File: config.mk
export PLATFORM = ihp-sg13g2
export DESIGN_NAME = stopwatch_timebase_flat
export DESIGN_NICKNAME = d
export VERILOG_FILES = /design/src/rtl/stopwatch_timebase_if.sv /design/src/rtl/stopwatch_timebase.sv /design/src/flat_wrapper.sv
export SDC_FILE = /design/constraint.sdc
export NUM_CORES = 1
export LEC_CHECK = 0
export BUFFER_PORTS_ARGS = -buffer_cell sg13g2_buf_4
export CELL_PAD_IN_SITES_DETAIL_PLACEMENT = 0
export CELL_PAD_IN_SITES_GLOBAL_PLACEMENT = 2
export CORE_MARGIN = 20
export CORE_UTILIZATION = 40
export CTS_BUF_LIST = sg13g2_buf_8
export CTS_CLUSTER_SIZE = 5
export DETAILED_ROUTE_END_ITERATION = 6
export GPL_TIMING_DRIVEN = 0
export PLACE_DENSITY_LB_ADDON = 0.1
export SYNTH_ARGS = -nofsm -noshare
export SYNTH_HDL_FRONTEND = slang
export SYNTH_SLANG_ARGS = --single-unit
File: constraint.sdc
create_clock -name clk -period 3.91 [get_ports clk]
set_clock_uncertainty 0.05 [all_clocks]
set_input_delay 0.782 -clock clk [delete_from_list [all_inputs] [get_ports clk]]
set_output_delay 0.782 -clock clk [all_outputs]
set_load 0.05 [all_outputs]
File: src/rtl/stopwatch_timebase_if.sv
// Strobe and display bundle between the stopwatch control FSM (master)
// and the centisecond timebase datapath (slave).
interface stopwatch_timebase_if;
  logic        en_i;
  logic        update_i;
  logic        clr_i;
  logic [23:0] disp_o;
  logic        tick_o;
  logic        wrap_o;

  modport master (
    output en_i,
    output update_i,
    output clr_i,
    input  disp_o,
    input  tick_o,
    input  wrap_o
  );

  modport slave (
    input  en_i,
    input  update_i,
    input  clr_i,
    output disp_o,
    output tick_o,
    output wrap_o
  );
endinterface

File: src/rtl/stopwatch_timebase.sv
// Centisecond prescaler, BCD MM:SS.CC time counter and split-freezable
// display latch feeding the 7-segment multiplexer.
module stopwatch_timebase #(
  parameter int TICK_DIV = 1000000
) (
  input  logic                 clk,
  input  logic                 rst,
  stopwatch_timebase_if.slave  bus
);

  localparam int DIV_W = (TICK_DIV > 1) ? $clog2(TICK_DIV) : 1;
  localparam logic [DIV_W-1:0] DIV_MAX = DIV_W'(TICK_DIV - 1);

  // Digit limits, index 0 = centisecond units up to 5 = minute tens.
  localparam logic [3:0] DIGIT_MAX [6] = '{4'd9, 4'd9, 4'd9, 4'd5, 4'd9, 4'd5};

  logic [DIV_W-1:0] div_cnt;
  logic [23:0]      cur_time;
  logic [23:0]      time_inc;
  logic             rollover;
  logic [23:0]      disp_q;
  logic             tick_q;
  logic             wrap_q;

  // Ripple a single increment through the six BCD digits; a carry out of
  // the minute tens digit means 59:59.99 has just rolled to zero.
  always_comb begin
    logic carry;
    time_inc = cur_time;
    carry    = 1'b1;
    for (int i = 0; i < 6; i++) begin
      if (carry) begin
        if (cur_time[i*4 +: 4] >= DIGIT_MAX[i]) begin
          time_inc[i*4 +: 4] = 4'd0;
        end else begin
          time_inc[i*4 +: 4] = cur_time[i*4 +: 4] + 4'd1;
          carry              = 1'b0;
        end
      end
    end
    rollover = carry;
  end

  always_ff @(posedge clk) begin
    if (rst || bus.clr_i) begin
      div_cnt  <= '0;
      cur_time <= '0;
      disp_q   <= '0;
      tick_q   <= 1'b0;
      wrap_q   <= 1'b0;
    end else begin
      tick_q <= 1'b0;
      wrap_q <= 1'b0;
      if (bus.en_i) begin
        if (div_cnt == DIV_MAX) begin
          div_cnt  <= '0;
          cur_time <= time_inc;
          tick_q   <= 1'b1;
          wrap_q   <= rollover;
        end else begin
          div_cnt <= div_cnt + DIV_W'(1);
        end
      end
      // The display takes the pre-edge time, so it trails the counter by one cycle.
      if (bus.update_i) begin
        disp_q <= cur_time;
      end
    end
  end

  assign bus.disp_o = disp_q;
  assign bus.tick_o = tick_q;
  assign bus.wrap_o = wrap_q;

endmodule

File: src/flat_wrapper.sv
// flat-port wrapper written by rule: the top's interface ports become plain ports
module stopwatch_timebase_flat 
#(
  parameter int TICK_DIV = 1000000
)
  (clk, rst, bus_en_i, bus_update_i, bus_clr_i, bus_disp_o, bus_tick_o, bus_wrap_o);
  stopwatch_timebase_if bus_i ();
  input  logic clk;
  input  logic rst;
  input wire logic [$bits(bus_i.en_i)-1:0] bus_en_i;
  input wire logic [$bits(bus_i.update_i)-1:0] bus_update_i;
  input wire logic [$bits(bus_i.clr_i)-1:0] bus_clr_i;
  output wire logic [$bits(bus_i.disp_o)-1:0] bus_disp_o;
  output wire logic [$bits(bus_i.tick_o)-1:0] bus_tick_o;
  output wire logic [$bits(bus_i.wrap_o)-1:0] bus_wrap_o;
  assign bus_i.en_i = bus_en_i;
  assign bus_i.update_i = bus_update_i;
  assign bus_i.clr_i = bus_clr_i;
  assign bus_disp_o = bus_i.disp_o;
  assign bus_tick_o = bus_i.tick_o;
  assign bus_wrap_o = bus_i.wrap_o;
  stopwatch_timebase #(.TICK_DIV(TICK_DIV)) u_core (.clk(clk), .rst(rst), .bus(bus_i));
endmodule
== After elaboration in Yosys (flattened, before gate mapping) ==
Cells that the tools add are included.

* Logic and storage cells: 54
* Output and inout bits: 26
* Register bits: 70
* Bits of input ports: 5

* Reduce and logical (&&, ||, !) cells: 9
* Multiplexer cells: 18
* $add $sub $neg: 7
* Eq/ne operators: 1
* Bitwise logic cells: 3
* $lt $le $gt $ge: 6

{| class="wikitable"
|+ Operator list
! kind !! number
|-
| 4-bit by 1-bit adder with 4-bit output (second input constant) || 6
|-
| 4-bit two-way mux || 6
|-
| 20-bit by 1-bit adder with 20-bit output (second input constant) || 1
|-
| 20-bit == test (second input constant) || 1
|-
| 20-bit two-way mux || 1
|-
| 4-bit greater-or-equal comparator (second input constant) || 4
|-
| 3-bit AND reduction || 5
|-
| 1-bit two-way mux || 11
|-
| 4-bit by 3-bit greater-or-equal comparator with 1-bit output (second input constant) || 2
|-
| 4-bit OR reduction || 1
|-
| 1-bit NOT || 3
|-
| 2-bit AND reduction || 1
|-
| 2-bit OR reduction || 1
|-
| 1-bit logical OR || 1
|}

== Depth between registers and ports, before layout ==
* Depth after elaboration: 8
* Depth in mapped cells: 7
* Mapped depth without buffers: 5

== Least setup slack after synthesis ==
No wires, ideal clock.

* Kind: in2reg
* From: input bus_en_i
* To: register u_core.cur_time[20]
* Arrival time: 1.727 ns
* Cell stages on the path: 6
* Path buffers: 1
* Path slack: 2.011 ns
* Data required time: 3.738 ns
* Library setup time: 0.122 ns
* Path through: and4_1 -> nand4_1 -> or4_1 -> buf_1 -> nor3_1 -> mux2_1

* Cells in the longest elaborated chain, start to end: 1

{| class="wikitable"
|+ Ends and longest elaborated chain
! item !! line !! source
|-
| from (decl) || flat_wrapper.sv:10 || <nowiki>input wire logic [$bits(bus_i.en_i)-1:0] bus_en_i;</nowiki>
|-
| 3-bit AND reduction (no line) || -- ||
|-
| to (signal assigned) || stopwatch_timebase.sv:57 || <nowiki>cur_time <= time_inc;</nowiki>
|-
| to (decl) || stopwatch_timebase.sv:18 || <nowiki>logic [23:0] cur_time;</nowiki>
|}

No other way between the ends.
A chain may end at the register's enable or synchronous reset.

== Final worst setup path ==
* From: input bus_en_i
* To: register u_core.cur_time[6]

Same word-level chain as after synthesis.

==> results.yml <==
clock_tree:
  cts_max_level: 4
  cts_resized: 0
  cts_made_buffers: 17
  root_buffer: "buf_8"
  insertion_delay_ns: 0.22
  cts_tree: "done"
  holdBufCountCts: 0
  cts_buffer_depth: 2
  cts_sinks: 66
  cts_setup_buffers: 0
  clkTransAtPathRegs_ns: 0.03
logic_synthesis:
  synth.avg_cell_area_um2: 16.3
  yosysUniqueCellTypes: 30
  yosysWarningCount: 1
  synth_top_area_frac: 0.533
  yosys.area.top_type: "dfrbpq_1"
  synth.area.top_cells: "dfrbpq_1 53%, a21oi_1 6.1%, nand2_1 5.3%, nor2_1 4.1%, nand2b_1 3.6%"
  syn_inst: 373
  ys_seq_elements: 66
  syn-cell-area_um2: 6070
  yosysSeqAreaShare: 0.533
finish:
  layout_common_cells: "66 x dfrbpq_1, 66 x tiehi, 44 x nand2_1, 41 x a21oi_1, 40 x buf_1"
  layout-drive-gt1-share: 0.0950
  fin_area_um2: 7560
  fill_cells: 837
  post-route-util: 0.525
  nets: 509
  seq_area_um2: 3230
  diodes: 0
  area_growth_pct: 24.5
  multi_input_area_um2: 2590
place:
  place.gp.congestion: 0.480
  hpwl_um: 7980
  pre_cts_slack_ns: 1.57
  placed_area_um2: 7080
  port-buffer-count: 27
detailed_routing:
  wl_um: 10600
  drt_iter0_drc: 154
  drt_pass1_iterations: 4
  drc: 0
  vias: 2888
  ant_nets: 0
  avgRoutedWirePerCell_um: 20.5
  vias_per_cell: 5.60
global_routing:
  grtUsagemetal3: 0.100
  grt.total_usage: 0.0576
  grt_util_metal2: 0.134
  grt_pass1_wl_um: 17600
  grt_pass1_vias: 2967
  grt_max_degree: 17
  grt_use_metal4: 0
  grt_overflow_total: 0
  grt.busiest_layer: "Metal2"
  antenna_found_initial: 0
floorplanning:
  rows: 31
  die_w_um: 163
  die_y_um: 163
  io_pins: 31
  nWellTaps: 0
  dieArea_um2: 26600
  core_area_um2: 14400
  start_util: 0.421
timing:
  fmax_ghz: 0.476
  final_max_slew_viol_count: 0
  rsz0062_at_grt: "no"
  setup-violations-final: 0
  fin_ws_ns: 1.81
  max_slew_margin: 0.873
  min_period_ns: 2.10
  period_share: 0.537
  finalHoldViolCount: 0
  setup-tns-final_ns: 0
  worst_slew_pin_slew_ns: 0.318
  drv_fanout: 1
power:
  power_density_nw_per_um2: 195
  ir_drop_mv: 4.25
  leakage_nw: 456
status:
  violations: "fanout limit"
  status: "complete, but fails checks"
critical_path:
  arrival_ns: 2.13
  crit_path_max_fanout: 8
  critPathLaunchType: "primary input"
  required_ns: 3.94
  crit_type: "in2reg"
  worstSetupEndpointType: "register"
min_path:
  hold_path_class: "reg2reg"
run:
  drv_cap: 0
[registers in the layout, summed over array words and instances (netlist names)]
| name | count |
|---|---|
| u_core.bus.disp_o | 22 |
| u_core.cur_time | 22 |
| u_core.div_cnt | 20 |
| u_core.bus.tick_o | 1 |
| u_core.bus.wrap_o | 1 |
[area by class of cell]
cell class / count / area share
clock inverters: 14 / 0.0101
inverters: 10 / 0.00720
flip-flops and latches: 66 / 0.428
plain buffers: 24 / 0.0238
multi-input cells: 271 / 0.342
clock buffers: 17 / 0.0531
repair buffers: 46 / 0.0701
tie cells: 68 / 0.0653
[stage by stage]
step | power, W | hold slack, ns | cells
floorplan | 0.000946 | 0.247 | 439
global placement | 0.000954 | 0.247 | 466
detailed placement | 0.000957 | 0.248 | 485
CTS | 0.00149 | 0.258 | 516
global route | 0.00152 | 0.273 | 516
finish | 0.00147 | 0.252 | 516
[logic make-up (layout without fill, tap and decap cells)]
kind of cell | count (synthesis) | after routing | synth area share
simple gates | 183 | 183 | 0.273
compound gates | 68 | 68 | 0.105
flops | 66 | 66 | 0.533
buf+inv | 34 | 111 | 0.0386
xor+xnor | 18 | 18 | 0.0430
other cells | 2 | 68 | 0.00239
mux | 2 | 2 | 0.00598
[cells in the mapped netlist]
cell type  number
xor2_1         10
tielo           1
nand2_1        44
tiehi           1
nor4_2          2
and3_1          1
and2_1         12
or2_1           3
xnor2_1         8
nor3_1         10
inv_1          10
mux2_1          2
or3_1           6
a21o_1          1
o21ai_1        22
buf_1          21
or4_1           4
nand2b_1       24
a22oi_1         2
buf_2           3
and4_1          2
nor2b_1         2
a221oi_1        2
a21oi_1        41
nor4_1          8
nand3_1        11
dfrbpq_1       66
nor2_1         34
nand3b_1        1
nand4_1        19
[layer usage]
metal / wire (µm) / up-vias
Metal2: 5230 / 1282
Metal4: 222 / 4
Metal5: 11 / -
Metal1: - / 1545
Metal3: 5130 / 57
[worst paths after layout]
path	startpoint	endpoint	slack, ns	depth (start not counted)
setup / recovery	bus_en_i	u_core.cur_time[6]	1.81	8
hold / removal	u_core.bus.disp_o[8]	u_core.bus.disp_o[8]	0.25	2
setup reg to reg	u_core.div_cnt[8]	u_core.cur_time[6]	2.13	7
hold reg to reg	u_core.bus.disp_o[8]	u_core.bus.disp_o[8]	0.25	2
[power breakdown]
group	switching, W	internal (W)
Sequential	0.000000530	0.000915
Combinational	0.0000236	0.00000990
Clock	0.000195	0.000326
[worst max-delay path, stage by stage]
cell	delay, ns
buf_4	0.08
and4_1	0.20
nand4_1	0.19
nor4_2	0.18
buf_2	0.14
buf_1	0.19
nand4_1	0.19
a221oi_1	0.18
Power figures use the tool's default switching activity.
